<file path="src/rtl/add_accumulator.sv">
// Streaming accumulator for 5-bit adder results: sums a batch of COUNT operands,
// holds the total under a valid/ready handshake and flags overflow in the batch.
module add_accumulator #(
    parameter int ACC_W = 8,
    parameter int COUNT = 4
) (
    input  logic                       clk,
    input  logic                       rst,
    input  logic                       in_valid,
    output logic                       in_ready,
    input  logic [3:0]                 S,
    input  logic                       carry_out,
    input  logic                       flush,
    output logic                       out_valid,
    input  logic                       out_ready,
    output logic [ACC_W-1:0]           acc_out,
    output logic                       overflow,
    output logic [$clog2(COUNT+1)-1:0] sample_cnt
);

    localparam int CNT_W = $clog2(COUNT + 1);
    localparam logic [CNT_W-1:0] CNT_MAX = CNT_W'(COUNT);

    typedef enum logic {
        ACCUM = 1'b0,
        HOLD  = 1'b1
    } state_t;

    state_t             state_reg, state_next;
    logic [ACC_W-1:0]   acc_reg, acc_next;
    logic               ovf_reg, ovf_next;
    logic [CNT_W-1:0]   cnt_reg, cnt_next;
    logic               out_valid_reg, out_valid_next;

    logic               accept;
    logic [ACC_W-1:0]   operand;
    logic [ACC_W:0]     sum;

    assign in_ready = (state_reg == ACCUM);
    assign accept   = in_valid && in_ready;
    assign operand  = ACC_W'({carry_out, S});
    // One extra bit captures the carry out of the ACC_W-bit add for overflow.
    assign sum      = {1'b0, acc_reg} + {1'b0, operand};

    always_comb begin
        state_next = state_reg;
        acc_next   = acc_reg;
        ovf_next   = ovf_reg;
        cnt_next   = cnt_reg;
        unique case (state_reg)
            ACCUM: begin
                if (accept) begin
                    acc_next = sum[ACC_W-1:0];
                    ovf_next = ovf_reg | sum[ACC_W];
                    if (cnt_reg != CNT_MAX) begin
                        cnt_next = cnt_reg + CNT_W'(1);
                    end
                end
                // Flush closes the batch only if it ends up non-empty this cycle.
                if ((accept && (cnt_reg == CNT_MAX - CNT_W'(1))) ||
                    (flush && ((cnt_reg != '0) || accept))) begin
                    state_next = HOLD;
                end
            end
            HOLD: begin
                if (out_ready) begin
                    acc_next   = '0;
                    ovf_next   = 1'b0;
                    cnt_next   = '0;
                    state_next = ACCUM;
                end
            end
            default: begin
                state_next = ACCUM;
            end
        endcase
        out_valid_next = (state_next == HOLD);
    end

    always_ff @(posedge clk) begin
        if (rst) begin
            state_reg     <= ACCUM;
            acc_reg       <= '0;
            ovf_reg       <= 1'b0;
            cnt_reg       <= '0;
            out_valid_reg <= 1'b0;
        end else begin
            state_reg     <= state_next;
            acc_reg       <= acc_next;
            ovf_reg       <= ovf_next;
            cnt_reg       <= cnt_next;
            out_valid_reg <= out_valid_next;
        end
    end

    assign acc_out    = acc_reg;
    assign overflow   = ovf_reg;
    assign sample_cnt = cnt_reg;
    assign out_valid  = out_valid_reg;

endmodule
</file>
<file path="config.mk">
export PLATFORM = asap7
export DESIGN_NAME = add_accumulator
export DESIGN_NICKNAME = d
export VERILOG_FILES = /design/src/rtl/add_accumulator.sv
export SDC_FILE = /design/constraint.sdc
export NUM_CORES = 1
export LEC_CHECK = 0
export BUFFER_PORTS_ARGS = -buffer_cell BUFx2_ASAP7_75t_R
export CAP_MARGIN = 20
export CORE_MARGIN = 2
export CORE_UTILIZATION = 45
export CORNER = BC
export CTS_BUF_LIST = BUFx8_ASAP7_75t_R
export DETAILED_ROUTE_END_ITERATION = 6
export PLACE_DENSITY = 0.79
export SYNTH_ARGS = -nofsm -noshare
export SYNTH_HDL_FRONTEND = slang
export SYNTH_SLANG_ARGS = --single-unit
</file>
<file path="constraint.sdc">
# times in ps, capacitances in fF
create_clock -name clk -period 200 [get_ports clk]
set_input_delay 60 -clock clk [delete_from_list [all_inputs] [get_ports clk]]
set_output_delay 60 -clock clk [all_outputs]
set_load 2 [all_outputs]
</file>
[Yosys cells after proc, flatten, opt, wreduce, memory -nomap -nowiden]
Cells that the tools add are included.
Storage, ports and cells
  register bits: 13
  bits of input ports: 10
  output and inout bits: 14
  logic and storage cells: 34
Operators by class
  add/subtract/negate cells: 2
  equality and inequality tests: 5
  multiplexer cells: 13
  bitwise logic cells: 2
  reduce and logical (&&, ||, !) cells: 8
Operators by type and width (count)
  $mux 8: 2
  $pmux 8 s2: 1
  $add 8x5->9: 1
  $mux 3: 3
  $pmux 3 s2: 1
  $mux 1: 4
  $ne 2x1->1 const B: 2
  $pmux 1 s2: 2
  $add 3x1->3 const B: 1
  $eq 3x2->1 const B: 1
  $logic_and 1x1->1: 3
  $ne 3x3->1 const B: 1
  $reduce_and 3->1: 1
  $reduce_bool 3->1: 1
  $logic_or 1x1->1: 2
  $ne 2x2->1 const B: 1
  $reduce_and 2->1: 1
  $not 1->1: 1
  $or 1x1->1: 1

[Depth between registers and ports, before layout]
Gate-level depths: netlist of the first run.
  depth in word-level cells: 7
  mapped depth: 8
  gate-level depth less buffers: 8

[Worst setup path before layout of the first run]
OpenSTA, ideal clock, no wires.
  path type: in2reg
  start point: input port S[0]
  end point: register acc_reg[4], in the netlist acc_out[4]
  library setup time: 9.2 ps
  arrival: 196.3 ps
  required time: 190.8 ps
  path slack: -5.5 ps
  stages: 6
  buffers on the path: 0
  cells stage by stage: AND2x2 FAx1 MAJx2 OA211x2 OA211x2 AO221x1
Between the ends
  cells in the longest elaborated chain, start to end: 3
Ends and longest elaborated chain
  from (decl): line 11  | input logic [3:0] S,
  $add 8x5->9: line 43  | assign sum = {1'b0, acc_reg} + {1'b0, operand};
  $mux 8: line 52  | if (accept) begin
  $pmux 8 s2: line 50  | unique case (state_reg)
  to (signal assigned): line 89  | acc_reg <= acc_next;
  to (decl): line 30  | logic [ACC_W-1:0] acc_reg, acc_next;
Every way passes these cells. The select of a mux whose other input is x is not followed.
A chain may end at the register's enable or synchronous reset.

[Final worst setup path of the first run]
  start point: register acc_reg[0], in the netlist acc_out[0]
  end point: register acc_reg[4], in the netlist acc_out[4]
Between the ends
  cells in the longest elaborated chain, start to end: 3
Ends and longest elaborated chain (line)
  $add 8x5->9: 43
  $mux 8: 52
  $pmux 8 s2: 50
Every way passes these cells. The select of a mux whose other input is x is not followed.

==> results of run 1 <==
-- power by group through the flow --
stage / logic [W] / registers [W] / clock network (W)
5_1_grt: 0.000141 / 0.000128 / 0.000110
2_1_floorplan: 0.000109 / 0.000125 / 0
3_3_place_gp: 0.000134 / 0.000129 / 0
3_5_place_dp: 0.000135 / 0.000129 / 0
6_report: 0.000135 / 0.000127 / 0.000107
4_1_cts: 0.000136 / 0.000127 / 0.000107
-- cell usage after synthesis --
cell | n | share of area [%]
FAx1 | 1 | 1.3
MAJx2 | 1 | 0.84
XNOR2x2 | 1 | 1.0
OR3x2 | 2 | 1.3
AND2x4 | 1 | 0.94
NOR3x1 | 1 | 1.0
BUFx6f | 3 | 2.8
AND4x2 | 2 | 1.5
OA211x2 | 8 | 6.0
AOI21x1 | 6 | 4.5
AND2x2 | 8 | 4.5
AO221x1 | 3 | 2.8
OAI22x1 | 1 | 0.94
AND5x1 | 2 | 1.5
NAND2x1 | 5 | 2.8
OAI21x1 | 1 | 0.75
BUFx3 | 3 | 1.7
BUFx2 | 1 | 0.47
AO22x1 | 1 | 0.84
OA22x2 | 3 | 2.8
OR4x1 | 2 | 1.3
NOR2x1 | 3 | 1.7
OR3x1 | 10 | 5.6
AOI211x1 | 1 | 1.1
INVx1 | 19 | 5.3
AO21x1 | 9 | 5.1
AO31x2 | 2 | 3.0
AND3x1 | 9 | 5.1
DFFHQNx1 | 13 | 24
OA21x2 | 6 | 3.9
INVx2 | 3 | 1.1
AOI22x1 | 1 | 0.94
XOR2x2 | 1 | 1.0
-- through the flow --
stage | utilization [%] | hold WS (ps) | cell area (um^2)
final | 59.5 | 46.7 | 19.5
after global routing | 59.5 | 48.4 | 19.5
after CTS | 59.4 | 47.4 | 19.4
after detailed placement | 57.6 | 46.6 | 18.9
after global placement | 57.6 | 46.0 | 18.9
after floorplan | - | 44.6 | 15.6
-- how the worst max path moves through the flow --
stage / start / to / slack, ps / cells past startpoint
after floorplan: S[0] / acc_out[4] / 0.4 / 6
after global placement: S[0] / acc_out[4] / -17 / 7
final: acc_out[0] / acc_out[4] / 6 / 7
after CTS: acc_out[0] / acc_out[4] / 3 / 7
after detailed placement: S[0] / acc_out[4] / -20 / 7
after global routing: acc_out[0] / acc_out[4] / 1 / 7
-- kinds of logic (layout without fill, tap and decap cells) --
kind of cell               after synthesis  after routing  synth area share, %
DFF                                     13             13                 24.4
buffers and inverters                   29             62                 11.4
adders and majority gates                2              2                 2.16
and+or+nand+nor                         45             45                 27.3
AOI/OAI and AO/OA                       42             42                 32.7
xor gates and xnor gates                 2              2                 2.06
-- final cells by class --
class	instances	area (um^2)	area share, %
Clock inverter	1	0.0437	0.225
Inverter	22	1.04	5.31
Multi-Input combinational cell	91	10.0	51.6
Sequential cell	13	3.79	19.5
Timing Repair Buffer	36	2.81	14.4
Tap cell	42	1.22	6.29
Clock buffer	3	0.525	2.69
-- per-layer routing --
| metal | wire, um | vias up |
|---|---|---|
| M1 | - | 535 |
| M2 | 128 | 710 |
| M3 | 177 | 65 |
| M4 | 30 | 15 |
| M5 | 10 | 0 |
| M6 | 0 | 0 |
| M7 | 0 | - |
-- tightest hold or removal path: stages (launching register included) --
cell      delay, ps
DFFHQNx1         34
INVx1             9
AOI21x1           8
AOI21x1           7
==> flow_summary.toml, run 1 <==
[finish]
fin_nets = 178
syn2layout_area_growth_pct = 25.2
largest_register_ffs = 8
final_cell_mix = "23 x BUFx2, 18 x INVx1, 13 x DFFHQNx1, 13 x BUFx3, 10 x OR3x1"
finalNonFillerCells = 208
final_common_cell = "BUFx2"
antenna_cells = 0
fillers = 187
layout-drive-gt1-share_pct = 47.6

[timing]
setup_viol = 0
slew_violations = 0
fin_setup_tns_ps = 0
clock_skew_ps = 1.19
fin_crit_ps = 194
setup_ws_ps = 5.73
relSlewSlack_pct = 82.4
rsz0062_at_grt = "no"
fin_crit_sh_pct = 97.1
hold_viol_final = 0
tightest_slew_ps = 56.4
fmax_ghz = 5.15

[clock_tree]
clockBufferDepth = 2
root_buffer = "BUFx8"
clock_latency_ps = 33
clk_pin_slew_ps = 10
ctsResizeCount = 0
ctsHoldBuffers = 0
cts_tree = "done"
htreeDepth = 1
post-cts-setup-buffer-count = 0
cts.sinks = 13
cts_inserted_buffers = 3

[pwr]
seq_power_share_pct = 34.4
clockPowerShare_pct = 28.9
ir_drop_v = 0.00832
switching_share_pct = 32.3
leakagePower_nw = 12.6
p_total_w = 0.000369
comb_power_share_pct = 36.7
switchingPower_w = 0.000119
p_int_w = 0.000250
pwr_density_cell_nw_per_um2 = 19000

[routing]
drc = 0
first_iter_violations = 22
routedWlPerCell_um = 1.67
vias = 1325
dr.pass1.iters = 3
wl_um = 347
post_drt_via_cell_ratio = 6.37
antenna_left = 0

[grt]
overflow = 0
use_m3_pct = 9.05
grt_pass1_wl_um = 573
grt_use_total_pct = 4.37
grt_util_m2_pct = 8.92
grt_use_m4_pct = 1.97
grt_max_degree = 11
grt_most_used_layer = "M3"
grt_pass1_vias = 1222

[placement]
place_hpwl_um = 291
dp_slack_ps = -20.1
place_congestion = 0.487
dp_cells = 204
io_buffers = 23

[floorplan]
die_y_um = 9.88
fp.dieW_um = 9.88
start_util_pct = 47.5
core_um2 = 32.8
io_pins = 24
rows = 21
die-area_um2 = 97.6

[critical_path]
worst_r2r_startpoint = "acc_out[0]"
required_ps = 230
worst-path-buf-inv = 1
critical_path_class = "flop to flop"
cp_max_fo = 4
end_kind = "flop"
crit_path_start_kind = "flop"
critPathTopFamily = "compound AO/OA/AOI/OAI gates"
critical_path.cell_chain = "INVx2 -> AND2x4 -> FAx1 -> MAJx2 -> OA211x2 -> OA211x2 -> AO221x1"
cp_common_cell = "OA211x2"
ff2ff_setup_slack_ps = 6
reg2reg_to = "acc_out[4]"
crit_path_max_incr_delay_ps = 40
ff2ff_path_depth = 7
cp_slowest_cell = "DFFHQNx1"
arrival_ps = 224

[yosys]
syn_nets = 144
synth_seq_cells = 13
ys_types = 33
synth_seq_area_share_pct = 24.4
yosys_warnings = 1
synth_cells = 133
syn_area_per_cell_um2 = 0.117
syn_area_um2 = 15.6

[hold_path]
min_path_cells = 3
min_to = "acc_out[6]"
min_path_type = "flop to flop"
min_from = "acc_out[6]"

[run_status]
status = "finished clean"

[run]
cap_violations = 0
No activity file was read; power rests on OpenSTA's default activity.
==> inputs of run 2 (changes only) <==
- SETUP_SLACK_MARGIN: default -> 10.0
==> flow_summary.toml, run 2 (synthesis results as in run 1) <==
[run_status]
status = "finished clean"

[clock_tree]
ctsHoldBuffers = 0
cts_tree = "done"
cts_inserted_buffers = 3
htreeDepth = 1
cts.sinks = 13
root_buffer = "BUFx8"
clk_pin_slew_ps = 9
clockBufferDepth = 2
clock_latency_ps = 33

[floorplan]
rows = 21
start_util_pct = 47.5
fp.dieW_um = 9.88
die-area_um2 = 97.6
core_um2 = 32.8
io_pins = 24
die_y_um = 9.88

[critical_path]
worst-path-buf-inv = 1
arrival_ps = 220
cp_max_fo = 4
required_ps = 231
critical_path_class = "flop to flop"
crit_path_max_incr_delay_ps = 40
cp_slowest_cell = "DFFHQNx1"
crit_path_start_kind = "flop"
critical_path.cell_chain = "INVx2 -> AND2x4 -> FAx1 -> MAJx2 -> OA211x2 -> OA211x2 -> AO221x1"
end_kind = "flop"
critPathTopFamily = "compound AO/OA/AOI/OAI gates"
cp_common_cell = "OA211x2"

[hold_path]
min_path_type = "flop to flop"

[grt]
grt_max_degree = 10
overflow = 0
grt_pass1_vias = 1264
grt_pass1_wl_um = 590
grt_use_total_pct = 4.55

[routing]
antenna_left = 0
dr.pass1.iters = 3
first_iter_violations = 21
routedWlPerCell_um = 1.66
wl_um = 351
drc = 0
vias = 1323
post_drt_via_cell_ratio = 6.27

[timing]
hold_viol_final = 0
fmax_ghz = 5.28
rsz0062_at_grt = "yes"
fin_crit_sh_pct = 94.8
tightest_slew_ps = 54.3
relSlewSlack_pct = 83.0
setup_ws_ps = 10.5
fin_crit_ps = 190
slew_violations = 0
whs_ps = 46.5
setup_viol = 0
clock_skew_ps = 1.11

[placement]
placed_area_um2 = 19.0
place_congestion = 0.485
place_hpwl_um = 284
dp_slack_ps = -20.0
io_buffers = 23

[finish]
design_area_um2 = 19.8
fin_nets = 181
largest_register_ffs = 8
final_common_cell = "BUFx2"
final_util_pct = 60.3
antenna_cells = 0
final_cell_mix = "23 x BUFx2, 16 x INVx1, 16 x BUFx3"
layout-drive-gt1-share_pct = 49.7
syn2layout_area_growth_pct = 27.1

[pwr]
pwr_density_cell_nw_per_um2 = 18800
leakagePower_nw = 12.9
ir_drop_v = 0.00932

[run]
cap_violations = 0
run 2: cell count changes in the layout (fill, tap and decap cells not counted):
cell   change
INVx1      -2
INVx2      +2
BUFx3      +3
run 2: stage by stage:
stage | std cells | TNS [ps] | power, W
floorplan | 133 | 0 | 0.000235
global placement | 205 | -42.8 | 0.000264
detailed placement | 205 | -52.0 | 0.000265
CTS | 211 | 0 | 0.000372
global route | 211 | 0 | 0.000384
finish | 211 | 0 | 0.000372
run 2: per-layer routing:
layer / GRT usage, % / wire [um] / vias to the layer above
M7: 0 / 0 / -
M6: 0 / 0 / 0
M5: 1.63 / 12 / 0
M4: 1.97 / 34 / 13
M3: 8.95 / 169 / 65
M2: 9.59 / 134 / 704
M1: - / - / 541
run 2: worst paths after layout:
path | from | end | slack [ps] | cells past startpoint
min reg2reg | overflow | overflow | 47 | 2
min | overflow | overflow | 47 | 2
max reg2reg | acc_out[0] | acc_out[4] | 10 | 7
max | acc_out[0] | acc_out[4] | 10 | 7
run 2: layout make-up:
| class | instances | area [um^2] |
|---|---|---|
| multi-input cells | 91 | 10.0 |
| clock buffers | 3 | 0.525 |
| clock inverters | 1 | 0.0437 |
| well taps | 42 | 1.22 |
| repair buffers | 39 | 3.08 |
| inverters | 22 | 1.06 |
| fillers | 190 | 13.0 |
| flip-flops and latches | 13 | 3.79 |
run 2: worst register-to-register path: stages (launching register included):
cell      delay (ps)
DFFHQNx1          40
INVx2             10
AND2x4            16
FAx1              23
MAJx2             28
OA211x2           26
OA211x2           23
AO221x1           23
run 2: timing repair:
action,CTS,global route
pin swaps,4,6
resized for setup,2,1
setup buffers,2,0
setup endpoints to repair,2,4
run 2: power by group:
| part | leakage, nW | total (W) | internal [W] | switching [W] |
|---|---|---|---|---|
| logic | 10.3 | 0.000139 | 0.0000689 | 0.0000701 |
| clock network | 0.473 | 0.000106 | 0.0000690 | 0.0000369 |
| registers | 2.12 | 0.000127 | 0.000115 | 0.0000121 |
| total | 12.9 | 0.000372 | 0.000253 | 0.000119 |
==> inputs of run 3 (changes only) <==
- CORE_MARGIN: 2 -> default
- GPL_ROUTABILITY_DRIVEN: default -> 0
- PLACE_DENSITY: 0.79 -> 0.71
==> flow_summary.toml, run 3 (synthesis results as in run 1) <==
[clock_tree]
cts_inserted_buffers = 3
root_buffer = "BUFx8"
clock_latency_ps = 33
clockBufferDepth = 2
post-cts-setup-buffer-count = 0
ctsHoldBuffers = 0
cts.sinks = 13
htreeDepth = 1
clk_pin_slew_ps = 10
cts_tree = "done"

[routing]
wl_um = 317
antenna_left = 0
vias = 1289
dr.pass1.iters = 3
first_iter_violations = 43
drc = 0
routedWlPerCell_um = 1.54
post_drt_via_cell_ratio = 6.26

[floorplan]
rows = 21
io_pins = 24
die-area_um2 = 62.1
start_util_pct = 47.0
fp.dieW_um = 7.88
die_y_um = 7.88
core_um2 = 33.1

[finish]
largest_register_ffs = 8
syn2layout_area_growth_pct = 24.1
fillers = 185
antenna_cells = 0
final_common_cell = "BUFx2"
design_area_um2 = 19.3
final_cell_mix = "23 x BUFx2, 18 x INVx1, 13 x DFFHQNx1"
multi_input_area_um2 = 10.0
layout-drive-gt1-share_pct = 47.0
fin_nets = 176
seqCellArea_um2 = 3.79

[critical_path]
critical_path_class = "flop to flop"
ff2ff_path_depth = 7
cp_common_cell = "OA211x2"
end_kind = "flop"
cp_max_fo = 4
crit_path_start_kind = "flop"
crit_path_max_incr_delay_ps = 40
arrival_ps = 227
critical_path.cell_chain = "INVx2 -> AND2x4 -> FAx1 -> MAJx2 -> OA211x2 -> OA211x2 -> AO221x1"
required_ps = 231
cp_slowest_cell = "DFFHQNx1"

[timing]
relSlewSlack_pct = 80.9
tightest_slew_ps = 61.0
slew_violations = 0
fin_crit_ps = 196
fmax_ghz = 5.10
rsz0062_at_grt = "yes"
fin_crit_sh_pct = 98.1
clock_skew_ps = 0.808
whs_ps = 46.6
setup_viol = 0
hold_viol_final = 0

[pwr]
leakagePower_nw = 12.4
p_total_w = 0.000367
ir_drop_v = 0.0106
pwr_density_cell_nw_per_um2 = 19000

[placement]
place_hpwl_um = 260
io_buffers = 23
placed_area_um2 = 18.7

[hold_path]
min_path_cells = 2
min_path_type = "flop to flop"

[run]
cap_violations = 0

[grt]
overflow = 0
grt_pass1_wl_um = 511
grt_pass1_vias = 1216
grt_use_total_pct = 6.64
grt_max_degree = 11

[run_status]
status = "finished clean"
## run 3: path summary, 6_finish.rpt
path	startpoint	end	slack, ps
min reg2reg	overflow	overflow	47
min	overflow	overflow	47
max	acc_out[0]	acc_out[4]	4
max reg2reg	acc_out[0]	acc_out[4]	4
## run 3: layout make-up
cell class,instances,share of cell area [%]
multi-input combinational,91,52.0
sequential,13,19.6
timing repair buffer,34,13.7
tap,42,6.34
inverter,22,5.36
clock buffer,3,2.72
clock inverter,1,0.227
## run 3: where the power goes
part | total, W | switching (W) | internal (W)
Sequential | 0.000127 | 0.0000120 | 0.000115
Combinational | 0.000133 | 0.0000681 | 0.0000652
Clock | 0.000107 | 0.0000377 | 0.0000690
## run 3: worst max-delay path: cells and delay by family, from the launching register on
kind                       cells  cell delay (ps)
DFF                            1               40
AOI/OAI and AO/OA              3               71
buffers and inverters          1               12
and+or+nand+nor                1               15
adders and majority gates      2               54
## run 3: what timing repair did
item                                   4_1_cts  5_1_grt
setup endpoints to repair                    2        3
cloned                                       0        0
gates resized for setup                      1        0
pin swaps                                    1        0
endpoints found under the hold margin        0        0
## run 3: metrics by stage
step                      util [%]  cells  setup WS [ps]  setup TNS, ps
after floorplan                  -    133          0.446              0
after global placement        56.6    202          -17.1          -46.5
after detailed placement      56.6    202          -21.9          -59.0
after CTS                     58.4    206           5.03              0
after global routing          58.4    206          -1.22          -1.56
final                         58.4    206           3.74              0
## run 3: metal layers
layer / share of wire, % / wire (um) / vias up / GRT usage, %
M1: - / - / 531 / -
M2: 37 / 118 / 675 / 13.7
M3: 48 / 152 / 65 / 13.3
M4: 9.5 / 30 / 18 / 2.78
M5: 4.7 / 15 / 0 / 2.81
M6: 0 / 0 / 0 / 0
M7: 0 / 0 / - / 0
